==> src/rtl/stk_ptr_alloc.sv <==
// Free-list pointer allocator for one stack: circular FIFO of free pointers,
// per-pointer in-use bitmap, low-watermark flag and sticky protocol error flags.
module stk_ptr_alloc #(
    parameter int PTR_W  = 3,
    parameter int PTRS_N = 1 << PTR_W,
    parameter int LOW_WM = 2
) (
    input  logic             clk,
    input  logic             arst_n,
    output logic             o_busy,
    output logic             o_alloc_vld,
    output logic [PTR_W-1:0] o_alloc_ptr,
    input  logic             i_alloc_ack,
    input  logic             i_free_vld,
    input  logic [PTR_W-1:0] i_free_ptr,
    output logic [PTR_W:0]   o_free_cnt,
    output logic             o_low,
    output logic             o_err_uflow,
    output logic             o_err_oflow,
    output logic             o_err_dbl_free
);

    typedef enum logic {
        ST_INIT,
        ST_RUN
    } state_t;

    localparam logic [PTR_W:0]   FULL_CNT = (PTR_W + 1)'(PTRS_N);
    localparam logic [PTR_W:0]   LOW_CNT  = (PTR_W + 1)'(LOW_WM);
    localparam logic [PTR_W-1:0] LAST_IDX = PTR_W'(PTRS_N - 1);

    state_t              state_q;
    logic [PTR_W-1:0]    fifo_q [PTRS_N];
    logic [PTR_W-1:0]    rd_idx_q;
    logic [PTR_W-1:0]    wr_idx_q;
    logic [PTR_W-1:0]    init_idx_q;
    logic [PTR_W:0]      count_q;
    logic [PTR_W:0]      count_d;
    logic [PTRS_N-1:0]   used_q;
    logic [PTRS_N-1:0]   used_d;
    logic                low_q;
    logic                err_uflow_q;
    logic                err_oflow_q;
    logic                err_dbl_q;

    logic                run;
    logic                alloc_vld;
    logic [PTR_W-1:0]    alloc_ptr;
    logic                alloc_ok;
    logic                full;
    logic                uflow_ev;
    logic                oflow_ev;
    logic                dbl_ev;
    logic                free_ok;

    always_comb begin
        run       = (state_q == ST_RUN);
        alloc_vld = run && (count_q != '0);
        alloc_ptr = fifo_q[rd_idx_q];
        alloc_ok  = alloc_vld && i_alloc_ack;
        uflow_ev  = run && i_alloc_ack && !alloc_vld;
        // Fullness is judged on the count before this cycle's allocation.
        full      = (count_q == FULL_CNT);
        oflow_ev  = run && i_free_vld && full;
        // used_q reflects status before this cycle, so freeing the pointer
        // being allocated right now is correctly seen as a double free.
        dbl_ev    = run && i_free_vld && !full && !used_q[i_free_ptr];
        free_ok   = run && i_free_vld && !full && used_q[i_free_ptr];
    end

    always_comb begin
        count_d = count_q;
        used_d  = used_q;
        if (!run) begin
            count_d = count_q + (PTR_W + 1)'(1);
        end else begin
            count_d = count_q + (PTR_W + 1)'(free_ok) - (PTR_W + 1)'(alloc_ok);
            if (alloc_ok) begin
                used_d[alloc_ptr] = 1'b1;
            end
            if (free_ok) begin
                used_d[i_free_ptr] = 1'b0;
            end
        end
    end

    always_ff @(posedge clk) begin
        if (!arst_n) begin
            state_q     <= ST_INIT;
            rd_idx_q    <= '0;
            wr_idx_q    <= '0;
            init_idx_q  <= '0;
            count_q     <= '0;
            used_q      <= '0;
            low_q       <= 1'b1;
            err_uflow_q <= 1'b0;
            err_oflow_q <= 1'b0;
            err_dbl_q   <= 1'b0;
        end else begin
            count_q <= count_d;
            used_q  <= used_d;
            low_q   <= (count_d < LOW_CNT);
            case (state_q)
                ST_INIT: begin
                    fifo_q[wr_idx_q] <= init_idx_q;
                    wr_idx_q         <= wr_idx_q + PTR_W'(1);
                    init_idx_q       <= init_idx_q + PTR_W'(1);
                    if (init_idx_q == LAST_IDX) begin
                        state_q <= ST_RUN;
                    end
                end
                default: begin
                    if (alloc_ok) begin
                        rd_idx_q <= rd_idx_q + PTR_W'(1);
                    end
                    if (free_ok) begin
                        fifo_q[wr_idx_q] <= i_free_ptr;
                        wr_idx_q         <= wr_idx_q + PTR_W'(1);
                    end
                    if (uflow_ev) err_uflow_q <= 1'b1;
                    if (oflow_ev) err_oflow_q <= 1'b1;
                    if (dbl_ev)   err_dbl_q   <= 1'b1;
                end
            endcase
        end
    end

    assign o_busy         = !run;
    assign o_alloc_vld    = alloc_vld;
    assign o_alloc_ptr    = alloc_ptr;
    assign o_free_cnt     = count_q;
    assign o_low          = low_q;
    assign o_err_uflow    = err_uflow_q;
    assign o_err_oflow    = err_oflow_q;
    assign o_err_dbl_free = err_dbl_q;

endmodule
==> config.mk <==
export PLATFORM = asap7
export DESIGN_NAME = stk_ptr_alloc
export DESIGN_NICKNAME = d
export VERILOG_FILES = /design/src/rtl/stk_ptr_alloc.sv
export SDC_FILE = /design/constraint.sdc
export NUM_CORES = 1
export LEC_CHECK = 0
export BUFFER_PORTS_ARGS = -buffer_cell BUFx2_ASAP7_75t_R
export CAP_MARGIN = 5
export CORE_MARGIN = 0.5
export CORE_UTILIZATION = 30
export CORNER = TC
export CTS_CLUSTER_DIAMETER = 50
export DETAILED_ROUTE_END_ITERATION = 12
export GPL_ROUTABILITY_DRIVEN = 0
export SYNTH_ARGS = -nofsm -noshare
export SYNTH_HDL_FRONTEND = slang
export SYNTH_SLANG_ARGS = --single-unit
==> constraint.sdc <==
# times in ps, capacitances in fF
create_clock -name clk -period 640 [get_ports clk]
set_input_delay 0 -clock clk [delete_from_list [all_inputs] [get_ports clk]]
set_output_delay 0 -clock clk [all_outputs]
set_load 2 [all_outputs]
# Word level (Yosys, flattened, before mapping)
# Memories as Yosys holds them, arrays and structs flattened. A register that Yosys moved wholly into a read port is not among the register bits.
# Cells that the tools add are included.
# word_totals
latchBits,0
inputBits,7
ramBits,24
n_memories,1
out_inout_bits,13
reg_bits,26
mem_bits_ro,0
wordCells,73
# memory_table
name,words,word_bits,rd,rd_clocked_by_memory_dff,write_ports,line_no,rtl
fifo_q,8,3,1,1,1,33,logic [PTR_W-1:0] fifo_q [PTRS_N];
# classes
mul,0
bitwise,4
n_reduce_logical,20
n_eq_ne,3
n_div,0
muxes,24
add_sub_neg,6
magnitude_cmp,5
shifts,0
# op_table
cell,count
8-bit two-way mux,3
3-bit two-way mux,5
1-bit two-way mux,12
1-bit logical AND,11
"3-bit by 1-bit adder with 3-bit output, second input constant",3
8-bit AND,1
"3-bit by 4-bit < comparator with 1-bit output, second input constant",2
8-bit NOT,1
8-bit bitwise OR,1
2-bit AND reduction,4
1-bit demux with 3-bit select,2
"3-bit by 1-bit >= comparator with 1-bit output, second input constant",2
4-bit by 1-bit adder with 4-bit output,1
"4-bit by 1-bit adder with 4-bit output, second input constant",1
"4-bit == test, second input constant",1
1-bit zero test,4
"4-bit by 2-bit < comparator with 1-bit output, second input constant",1
4-bit two-way mux,1
4-bit nonzero test,1
4-bit by 1-bit subtractor with 4-bit output,1
1-bit binary-select mux with 3-bit select,1
"3-bit == test, second input constant",1
"2-bit by 1-bit != test with 1-bit output, second input constant",1
1-bit bitwise OR,1

# Depth between registers and ports, before layout
# Gate-level depths: netlist of the first run.
# logic_depth
word_depth,9
ltp_mapped,13
ltp_nobuf,12

# Worst setup path after synthesis of the first run
# OpenSTA, ideal clock, no wires.
# synth_timing
kind,register to register
startpoint,"reg count_q[1], in the netlist o_free_cnt[1]"
endpoint,"reg low_q, in the netlist o_low"
t_arrival_ps,391.9
stages_incl_launch_ff,13
slack_ps,226.9
required_ps,618.8
setup_ps,21.2
path_buffers,0
synth_period_minus_slack_ps,413.1
path_cell_list,DFFHQNx1 -> AND3x1 -> AND2x2 -> OR3x1 -> INVx1 -> XNOR2x2 -> OR2x2 -> FAx1 -> XNOR2x2 -> AO21x1 -> XNOR2x2 -> AND2x2 -> AOI211x1
# synth_between
elab_chain_len,8
elab_cells_between_ends,12
cone_classes,add/sub: 3; order compare: 1; eq/ne: 1; mux: 1; reduce/logical: 6
# synth_rtl
item,line_no,rtl
"start, declared",37,logic [PTR_W:0] count_q;
"start signal, assigned",100,count_q <= count_d;
4-bit == test,63,full = (count_q == FULL_CNT);
1-bit zero test,68,free_ok = run && i_free_vld && !full && used_q[i_free_ptr];
1-bit logical AND (2 in a row),68,
4-bit by 1-bit adder with 4-bit output,77,count_d = count_q + (PTR_W + 1)'(free_ok) - (PTR_W + 1)'(alloc_ok);
4-bit by 1-bit subtractor with 4-bit output,77,
4-bit two-way mux (*),74,if (!run) begin
4-bit by 2-bit < comparator with 1-bit output (*),102,low_q <= (count_d < LOW_CNT);
"end signal, assigned",102,
"end, declared",41,logic low_q;
# Mark *: on every way between the ends. The rest lies on a longest branch, timed or not.
# A chain may end at the register's enable or synchronous reset.

# Final worst setup path of the first run
# Same ends and word-level chain as after synthesis.

==> impl_results.md, run 1 <==
- Status: completed
- Switching power: 0.0708 mW
- Routed wire per std cell: 1.68 um
- Non-Filler Cell Area, Final: 44.6 um2
- Clock net sink count: 53
- Fraction of the yosys area taken by sequential cells: 36.8%
- Total length of routed M4 wires: 40 um
- Number of distinct standard cells referenced by the synthesized netlist: 31
- Total Negative Setup Slacks: 0 ps
- H-tree levels: 2
- Setup repair after global routing missed its margin: no
- FF+latch count, synth: 53
- Remaining antenna violation count after routing: 0
- Cell Rows: 43
- Fin nets: 349
- M3 wirelength from detailed routing: 361 um
- Final setup skew: 4.16 ps
- TritonCTS buffer count: 5
- Setup WS post-layout: 207 ps
- Boundary Pins: 20
- Final critical-path share of the clock period: 67.7%
- Shortest clock period the worst path allows after layout: 433 ps
- Via-per-instance ratio: 6.50
- Clock root buffer master: BUFx4_ASAP7_75t_R
- Power, Total: 0.243 mW
- Sequence of cells on the critical path: AND3x1 -> AND2x2 -> OR3x1 -> INVx1 -> XNOR2x2 -> OR2x2 -> FAx1 -> XNOR2x2 -> AO21x1 -> XNOR2x2 -> AND2x2 -> AOI211x1
- Total leakage power: 38.8 nW
- Post-Synthesis Cells: 331
- Overall global routing resource usage: 5.56%
- Max-slew headroom: 37.5%
- Pin slew with the least headroom to its limit: 200 ps
- Maximum fanout along the worst path: 6
- CP Data Required Time: 688 ps
- Final HPWL DP: 526 um
- Part of the power in combinational logic: 23.0%
- Die footprint: 164 um2
- Starting Density: 30.7%
- Buffers plus inverters on the worst setup path: 1
- Critical path class: flip-flop to flip-flop
- Min-Delay Path Class: primary input to flip-flop
- First-pass iteration count of the detailed router: 2
- CP Capture Type: flip-flop
- Sum of routed wire segments on M2: 302 um
- CTS tree: built
- First-pass GRT wire length: 1.18 mm
- Via count: 2777
- Final wirelength: 718 um
- Setup slack after placement: 205 ps
- Yosys synthesis warning count: 1
- Crit path launch type: flip-flop
- Remaining global-route overflow: 0
- Via count of the first global-routing pass: 2597
- CP max-delay cell: DFFHQNx1_ASAP7_75t_R
- Most prevalent standard cell on the critical path: XNOR2x2_ASAP7_75t_R
- Number of pins exceeding their max-slew limit in the final report: 0
- Int Power: 0.172 mW
- Synthesized Nets: 339
- Average cell area after synthesis: 0.127 um2
- Area of the placeable core: 137 um2
- Layout Area Growth over Synthesis: 6.29%
- Post-detailed-placement cell area: 43.5 um2
- Source-to-sink clock delay at the later pin of the worst-skew pair: 59 ps
- Utilization after layout: 32.6%
- Total power divided by cell area: 5450 mW/mm2
- Commonest non-fill, non-tap cells in the layout: 53 x DFFHQNx1_ASAP7_75t_R, 43 x INVx1_ASAP7_75t_R, 36 x AND3x1_ASAP7_75t_R, 27 x AOI21x1_ASAP7_75t_R, 25 x BUFx2_ASAP7_75t_R
- Iteration-0 DRC count of the detailed router: 71
- Switching part of the total: 29.1%
- WP data arrival: 482 ps
- Final Hold Viols: 0
- Final setup violation count: 0
- Port buffer count: 19
- CTS max path bufs: 2
- Proportion of layout cells with a drive suffix above 1: 33.4%
- Share of total power in sequential cells: 57.0%
- Largest net degree at the start of global routing: 31
- Number of cells upsized or downsized after cts: 0
- Clock share of power: 20.1%
- Peak ir drop on the vdd network: 1260 uV
- Count of inserted antenna diode cells: 0
- Clock-pin slew on the worst setup and hold paths: 29 ps
- CP delay by family, top: simple AND/OR/NAND/NOR gates
- Die height: 12.8 um
- Number of maximum-capacitance violations: 0
- Post-synthesis instance area: 41.9 um2
- Crit-path max cell delay: 75 ps
- Most common library cell in the layout ignoring fill and taps: DFFHQNx1_ASAP7_75t_R
- Total DRC errors in the routed layout: 0
- Max Clock Freq: 2310 MHz
- Die Width: 12.8 um
==> flip-flops by register name (all words and copies together) (netlist names), 3 cells and up, named ones only <==
register	flops
fifo_q	24
used_q	8
o_free_cnt	4
init_idx_q	3
rd_idx_q	3
wr_idx_q	3
==> cell families after synthesis <==
family,Yosys count,synth area share [%]
AND/OR/NAND/NOR,124,27.9
AO/OA/AOI/OAI,79,20.9
buffers and inverters,64,10.0
flip-flops,53,36.8
XOR/XNOR,10,3.82
adder cells (fa/ha/maj),1,0.487
==> tightest hold or removal path: stages <==
cell and delay [ps]:
BUFx2_ASAP7_75t_R 23, OR4x1_ASAP7_75t_R 38, AND3x1_ASAP7_75t_R 18
==> cell type report <==
| class | count | area (um2) |
|---|---|---|
| inverter | 43 | 1.88 |
| fill | 663 | 92.1 |
| clock buffer | 7 | 0.700 |
| timing repair buffer | 24 | 1.75 |
| multi-input combinational | 214 | 22.3 |
| tap | 86 | 2.51 |
| sequential | 53 | 15.5 |
==> cell usage after synthesis <==
| master | n | area share (%) |
|---|---|---|
| AND2x2_ASAP7_75t_R | 23 | 4.8 |
| AND2x4_ASAP7_75t_R | 1 | 0.35 |
| AND3x1_ASAP7_75t_R | 36 | 7.5 |
| AND3x2_ASAP7_75t_R | 6 | 1.5 |
| AO21x1_ASAP7_75t_R | 12 | 2.5 |
| AO21x2_ASAP7_75t_R | 5 | 1.2 |
| AO32x1_ASAP7_75t_R | 1 | 0.28 |
| AOI211x1_ASAP7_75t_R | 2 | 0.83 |
| AOI21x1_ASAP7_75t_R | 27 | 7.5 |
| BUFx12f_ASAP7_75t_R | 1 | 0.63 |
| BUFx2_ASAP7_75t_R | 7 | 1.2 |
| BUFx3_ASAP7_75t_R | 5 | 1.0 |
| BUFx4f_ASAP7_75t_R | 1 | 0.28 |
| BUFx5_ASAP7_75t_R | 1 | 0.28 |
| BUFx6f_ASAP7_75t_R | 6 | 2.1 |
| DFFHQNx1_ASAP7_75t_R | 53 | 37 |
| FAx1_ASAP7_75t_R | 1 | 0.49 |
| INVx1_ASAP7_75t_R | 43 | 4.5 |
| NAND2x1_ASAP7_75t_R | 23 | 4.8 |
| NAND2x2_ASAP7_75t_R | 8 | 2.8 |
| NOR2x1_ASAP7_75t_R | 3 | 0.63 |
| NOR3x1_ASAP7_75t_R | 1 | 0.38 |
| OA211x2_ASAP7_75t_R | 19 | 5.3 |
| OA21x2_ASAP7_75t_R | 9 | 2.2 |
| OAI21x1_ASAP7_75t_R | 4 | 1.1 |
| OR2x2_ASAP7_75t_R | 2 | 0.42 |
| OR3x1_ASAP7_75t_R | 13 | 2.7 |
| OR4x1_ASAP7_75t_R | 4 | 0.97 |
| OR5x1_ASAP7_75t_R | 4 | 1.1 |
| XNOR2x2_ASAP7_75t_R | 6 | 2.3 |
| XOR2x2_ASAP7_75t_R | 4 | 1.5 |
==> path summary, 6_finish.rpt <==
kind,startpoint,end,slack (ps),depth (start not counted)
setup / recovery,o_free_cnt[1],o_low,207,12
hold / removal,i_free_ptr[2],used_q[2],4,3
setup reg to reg,o_free_cnt[1],o_low,207,12
hold reg to reg,fifo_q[7][1],fifo_q[7][1],53,1
==> power by group through the flow <==
stage,clock [mW],sequential [mW],combinational (mW)
floorplan,0,0.141,0.0516
global placement,0,0.143,0.0552
detailed placement,0,0.143,0.0556
CTS,0.0495,0.139,0.0562
global route,0.0518,0.140,0.0591
finish,0.0488,0.138,0.0558
==> per-stage QoR <==
step / hold slack (ps) / cells
after floorplan: 23.6 / 331
after global placement: 43.6 / 415
after detailed placement: 43.7 / 415
after CTS: 1.53 / 427
after global routing: 2.93 / 427
final: 3.85 / 427
==> routing by layer <==
layer	global-route usage, %	share of wire (%)	vias up
M1	-	-	1123
M3	11.4	50	104
M2	12.6	42	1532
M7	0	0	-
M5	1.51	1.9	0
M4	1.44	5.6	18
M6	0	0	0
==> repair_timing <==
action                                 4_1_cts  5_1_grt
endpoints found under the hold margin       17        0
hold buffers                                 5        0
setup buffers                                0        0
Power figures use the tool's default switching activity.
==> run 2: changes to the inputs <==
==> constraint.sdc (replaced) <==
# times in ps, capacitances in fF
create_clock -name clk -period 450 [get_ports clk]
set_input_delay 0 -clock clk [delete_from_list [all_inputs] [get_ports clk]]
set_output_delay 0 -clock clk [all_outputs]
set_load 2 [all_outputs]
==> run 2 against run 1 <==
  * Clock-buffer cell count is the same
  * Global-route usage increased by 0.11 points
  * Non-clock buffer count rose by 5
==> impl_results.md, run 2 (synthesized netlist as in run 1, its figures left out) <==
- CTS max path bufs: 2
- End point of the worst hold path: used_q[2]
- First-pass GRT wire length: 1.19 mm
- Boundary Pins: 20
- Total leakage power: 39.6 nW
- Total Negative Setup Slacks: 0 ps
- Critical path class: flip-flop to flip-flop
- Total power divided by cell area: 7690 mW/mm2
- Power, Total: 0.346 mW
- Shortest clock period the worst path allows after layout: 393 ps
- TritonCTS buffer count: 5
- Proportion of layout cells with a drive suffix above 1: 34.4%
- Port buffer count: 19
- Final wirelength: 721 um
- Max Clock Freq: 2550 MHz
- Number of cells upsized or downsized after cts: 0
- Peak ir drop on the vdd network: 1860 uV
- Endpoint of the lowest-slack register-to-register path: o_low
- Die footprint: 164 um2
- Die Width: 12.8 um
- Crit path launch type: flip-flop
- CP Capture Type: flip-flop
- Hold buffers post-CTS: 5
- Critical register-to-register path startpoint: used_q[7]
- CP max-delay cell: DFFHQNx1_ASAP7_75t_R
- Via count of the first global-routing pass: 2614
- Cell Rows: 43
- Routed wire per std cell: 1.67 um
- Source-to-sink clock delay at the later pin of the worst-skew pair: 58 ps
- Count of inserted antenna diode cells: 0
- Clock root buffer master: BUFx4_ASAP7_75t_R
- CP Data Required Time: 496 ps
- Final critical-path share of the clock period: 87.3%
- Clock-pin slew on the worst setup and hold paths: 28 ps
- Area of the placeable core: 137 um2
- Die height: 12.8 um
- Max-slew headroom: 39.7%
- Crit-path max cell delay: 61 ps
- Total DRC errors in the routed layout: 0
- Most prevalent standard cell on the critical path: XNOR2x2_ASAP7_75t_R
- Number of maximum-capacitance violations: 0
- Pin slew with the least headroom to its limit: 193 ps
- Setup WS post-layout: 57.2 ps
- Fin nets: 354
- Iteration-0 DRC count of the detailed router: 53
- Setup repair after global routing missed its margin: no
- Hold depth: 3
- Most common library cell in the layout ignoring fill and taps: DFFHQNx1_ASAP7_75t_R
- Final setup skew: 3.26 ps
- Largest net degree at the start of global routing: 31
- Starting Density: 30.7%
- First-pass iteration count of the detailed router: 3
- Commonest non-fill, non-tap cells in the layout: 53 x DFFHQNx1_ASAP7_75t_R, 43 x INVx1_ASAP7_75t_R, 36 x AND3x1_ASAP7_75t_R, 27 x AOI21x1_ASAP7_75t_R, 25 x BUFx2_ASAP7_75t_R
- Status: completed
- Clock net sink count: 53
- Via-per-instance ratio: 6.33
- Final setup violation count: 0
- Layout Area Growth over Synthesis: 7.33%
- Number of pins exceeding their max-slew limit in the final report: 0
- WP data arrival: 439 ps
- Via count: 2733
- Final HPWL DP: 531 um
- H-tree levels: 2
- Layout filler cell count: 666
- Total setup buffers inserted after CTS: 0
- Worst Min Path Start: i_free_ptr[2]
- Remaining global-route overflow: 0
- Max FFs per register: 24
- Sequence of cells on the critical path: NAND2x1 -> OA211x2 -> AO21x2 -> OA21x2 -> XNOR2x2 -> OR2x2 -> FAx1 -> XNOR2x2 -> AO21x1 -> XNOR2x2 -> AND2x2 -> AOI211x1
- Utilization after layout: 32.9%
- Largest register by flop count: fifo_q
- Register-to-register setup slack: 57 ps
- CTS tree: built
- Maximum fanout along the worst path: 7
- Setup slack after placement: 55.9 ps
- Final Hold Viols: 0
- Reg2Reg Depth: 12
- Min-Delay Path Class: primary input to flip-flop
- Remaining antenna violation count after routing: 0
- Overall global routing resource usage: 5.67%
[run 2: changes by cell type in the layout (fill, tap and decap cells not counted), sizes merged]
cell and change:
BUF +5
[run 2: worst max-delay path by stage]
stage | end | cells after the start | start
floorplan | o_low | 12 | o_free_cnt[1]
global route | o_low | 12 | used_q[7]
detailed placement | o_low | 12 | o_free_cnt[2]
finish | o_low | 12 | used_q[7]
CTS | o_low | 12 | used_q[1]
global placement | o_low | 12 | used_q[1]
[run 2: layout make-up]
| type | count | area, um2 | area share (%) |
|---|---|---|---|
| inverters | 43 | 1.88 | 4.18 |
| multi-input cells | 214 | 22.3 | 49.5 |
| repair buffers | 29 | 2.19 | 4.86 |
| clock buffers | 7 | 0.700 | 1.55 |
| flip-flops and latches | 53 | 15.5 | 34.3 |
| well taps | 86 | 2.51 | 5.57 |
[run 2: critical path: cells and delay by family, from the launching register on]
family	cells	cell delay, ps
AOI/OAI and AO/OA	5	139
xor gates and xnor gates	3	97
adders and majority gates	1	24
DFF	1	61
and+or+nand+nor	3	58
[run 2: per-stage QoR]
step                hold slack, ps  std cells  instance area [um2]
floorplan                     23.6        331                 41.9
global placement              43.4        420                 44.0
detailed placement            43.6        420                 44.0
CTS                          0.419        432                 45.0
global route                  1.41        432                 45.0
finish                        3.08        432                 45.0
[run 2: metal layers]
metal / routed length [um] / global-route usage (%) / up-vias
M3: 348 / 11.1 / 95
M4: 33 / 1.15 / 17
M5: 16 / 1.66 / 0
M6: 0 / 0 / 0
M7: 0 / 0 / -
M2: 322 / 13.7 / 1487
M1: - / - / 1134
[run 2: where the power goes]
group          switching (mW)  internal (mW)
Combinational          0.0394         0.0415
Clock                  0.0425         0.0266
Sequential             0.0189          0.178
==> run 3: changes to the inputs <==
==> constraint.sdc (replaced) <==
# times in ps, capacitances in fF
create_clock -name clk -period 450 [get_ports clk]
set_input_delay 90 -clock clk [delete_from_list [all_inputs] [get_ports clk]]
set_output_delay 90 -clock clk [all_outputs]
set_load 2 [all_outputs]
==> run 3 against run 2 <==
  * Final area is 1.8% higher
  * Total power is 6.1% higher
  * Flip-flop and latch count stayed put
  * Critical endpoint is now o_alloc_ptr[2]
  * Largest cell class unchanged
==> impl_results.md, run 3 (synthesized netlist as in run 1, its figures left out) <==
- Iteration-0 DRC count of the detailed router: 71
- Clock net sink count: 53
- Hold depth: 1
- Peak ir drop on the vdd network: 1570 uV
- Pin slew with the least headroom to its limit: 102 ps
- Clock root buffer master: BUFx4_ASAP7_75t_R
- Crit path launch type: flip-flop
- Critical path class: flip-flop to output port
- Source-to-sink clock delay at the later pin of the worst-skew pair: 60 ps
- Overall global routing resource usage: 5.70%
- Clock share of power: 24.4%
- Int Power: 0.266 mW
- CTS max path bufs: 2
- Reg2Reg Depth: 12
- Number of non-filler instances in the completed layout: 437
- Share of total power in sequential cells: 53.3%
- Count of inserted antenna diode cells: 0
- Uppermost signal routing layer after detailed routing: M5
- Part of the power in combinational logic: 22.3%
- Cell Rows: 43
- First-pass iteration count of the detailed router: 2
- Routed wire per std cell: 1.67 um
- Largest register by flop count: fifo_q
- Total Negative Setup Slacks: 0 ps
- Total setup buffers inserted after CTS: 0
- Via count of the first global-routing pass: 2606
- Final setup skew: 4.29 ps
- Clock-pin slew on the worst setup and hold paths: 29 ps
- Shortest clock period the worst path allows after layout: 404 ps
- CP Capture Type: output port
- Remaining antenna violation count after routing: 0
- Number of cells upsized or downsized after cts: 0
- Critical register-to-register path startpoint: o_free_cnt[2]
- Proportion of layout cells with a drive suffix above 1: 35.3%
- Max Clock Freq: 2480 MHz
- Maximum fanout along the worst path: 24
- Layout Area Growth over Synthesis: 9.28%
- Final setup violation count: 0
- Final wirelength: 728 um
- End point of the worst hold path: fifo_q[3][2]
- Die height: 12.8 um
- Area of the placeable core: 137 um2
- Largest net degree at the start of global routing: 30
- Fin nets: 358
- Most common library cell in the layout ignoring fill and taps: DFFHQNx1_ASAP7_75t_R
- Final HPWL DP: 546 um
- Port buffer count: 19
- Final Hold Viols: 0
- Commonest non-fill, non-tap cells in the layout: 53 x DFFHQNx1_ASAP7_75t_R, 43 x INVx1_ASAP7_75t_R, 36 x AND3x1_ASAP7_75t_R, 27 x AOI21x1_ASAP7_75t_R
- CTS tree: built
- Number of pins exceeding their max-slew limit in the final report: 0
- Max FFs per register: 24
- Hold buffers post-CTS: 0
- Starting Density: 30.7%
- Die footprint: 164 um2
- Die Width: 12.8 um
- Remaining global-route overflow: 0
- First-pass GRT wire length: 1.20 mm
- Setup repair after global routing missed its margin: no
- Via count: 2812
- CP Data Required Time: 360 ps
- Total power divided by cell area: 8020 mW/mm2
- Endpoint of the lowest-slack register-to-register path: o_low
- Status: completed
- Switching part of the total: 27.5%
- M3 wirelength from detailed routing: 364 um
- Boundary Pins: 20
- Final-layout worst hold slack: 52.1 ps
- WP data arrival: 314 ps
- Max-slew headroom: 68.1%
- Min-Delay Path Class: flip-flop to flip-flop
- Instance count after placement with tap cells included: 429
- H-tree levels: 2
- Total leakage power: 41.1 nW
- Total length of routed M4 wires: 36 um
- Number of maximum-capacitance violations: 0
- TritonCTS buffer count: 5
- Final critical-path share of the clock period: 89.7%
- Via-per-instance ratio: 6.43
- Sum of routed wire segments on M2: 311 um
- Worst Min Path Start: fifo_q[3][2]
- Total DRC errors in the routed layout: 0
- Register-to-register setup slack: 55 ps
- Switching power: 0.101 mW
[run 3: through the flow]
stage / utilization (%) / setup slack, ps / instance area, um2 / power, mW
after global routing: 33.5 / 33.1 / 45.8 / 0.380
after global placement: 32.7 / 5.62 / 44.7 / 0.284
after CTS: 33.5 / 46.2 / 45.8 / 0.371
after detailed placement: 32.7 / 2.84 / 44.7 / 0.285
final: 33.5 / 46.4 / 45.8 / 0.368
after floorplan: - / 7.39 / 41.9 / 0.275
[run 3: worst max-delay path by stage]
stage / endpoint / depth (start not counted) / start
after global placement: o_low / 14 / i_free_ptr[2]
after CTS: o_alloc_ptr[2] / 7 / flip-flop
after floorplan: o_low / 13 / i_free_ptr[1]
after global routing: o_alloc_ptr[2] / 7 / flip-flop
after detailed placement: o_low / 14 / i_free_ptr[2]
final: o_alloc_ptr[2] / 7 / flip-flop
[run 3: final cells by class]
cell class / count / area [um2]
sequential: 53 / 15.5
inverter: 43 / 1.88
fill: 665 / 90.8
tap: 86 / 2.51
multi-input combinational: 214 / 22.3
clock buffer: 8 / 1.09
timing repair buffer: 33 / 2.61
[run 3: power groups by stage]
stage | combinational (mW) | clock [mW] | sequential, mW
floorplan | 0.0733 | 0 | 0.201
global placement | 0.0814 | 0 | 0.202
detailed placement | 0.0825 | 0 | 0.203
CTS | 0.0827 | 0.0921 | 0.196
global route | 0.0868 | 0.0953 | 0.198
finish | 0.0819 | 0.0899 | 0.196
[run 3: metal layers]
layer / vias up / track usage (%)
M3: 101 / 11.5
M6: 0 / 0
M7: - / 0
M2: 1550 / 13.0
M5: 0 / 1.66
M1: 1142 / -
M4: 19 / 1.57
[run 3: critical path, stage by stage (launching register included)]
cell and delay, ps:
DFFHQNx1_ASAP7_75t_R 54, BUFx3_ASAP7_75t_R 42, NAND2x1_ASAP7_75t_R 15, OA211x2_ASAP7_75t_R 39, OR3x1_ASAP7_75t_R 33, NAND2x1_ASAP7_75t_R 21
INVx1_ASAP7_75t_R 17, BUFx2_ASAP7_75t_R 25
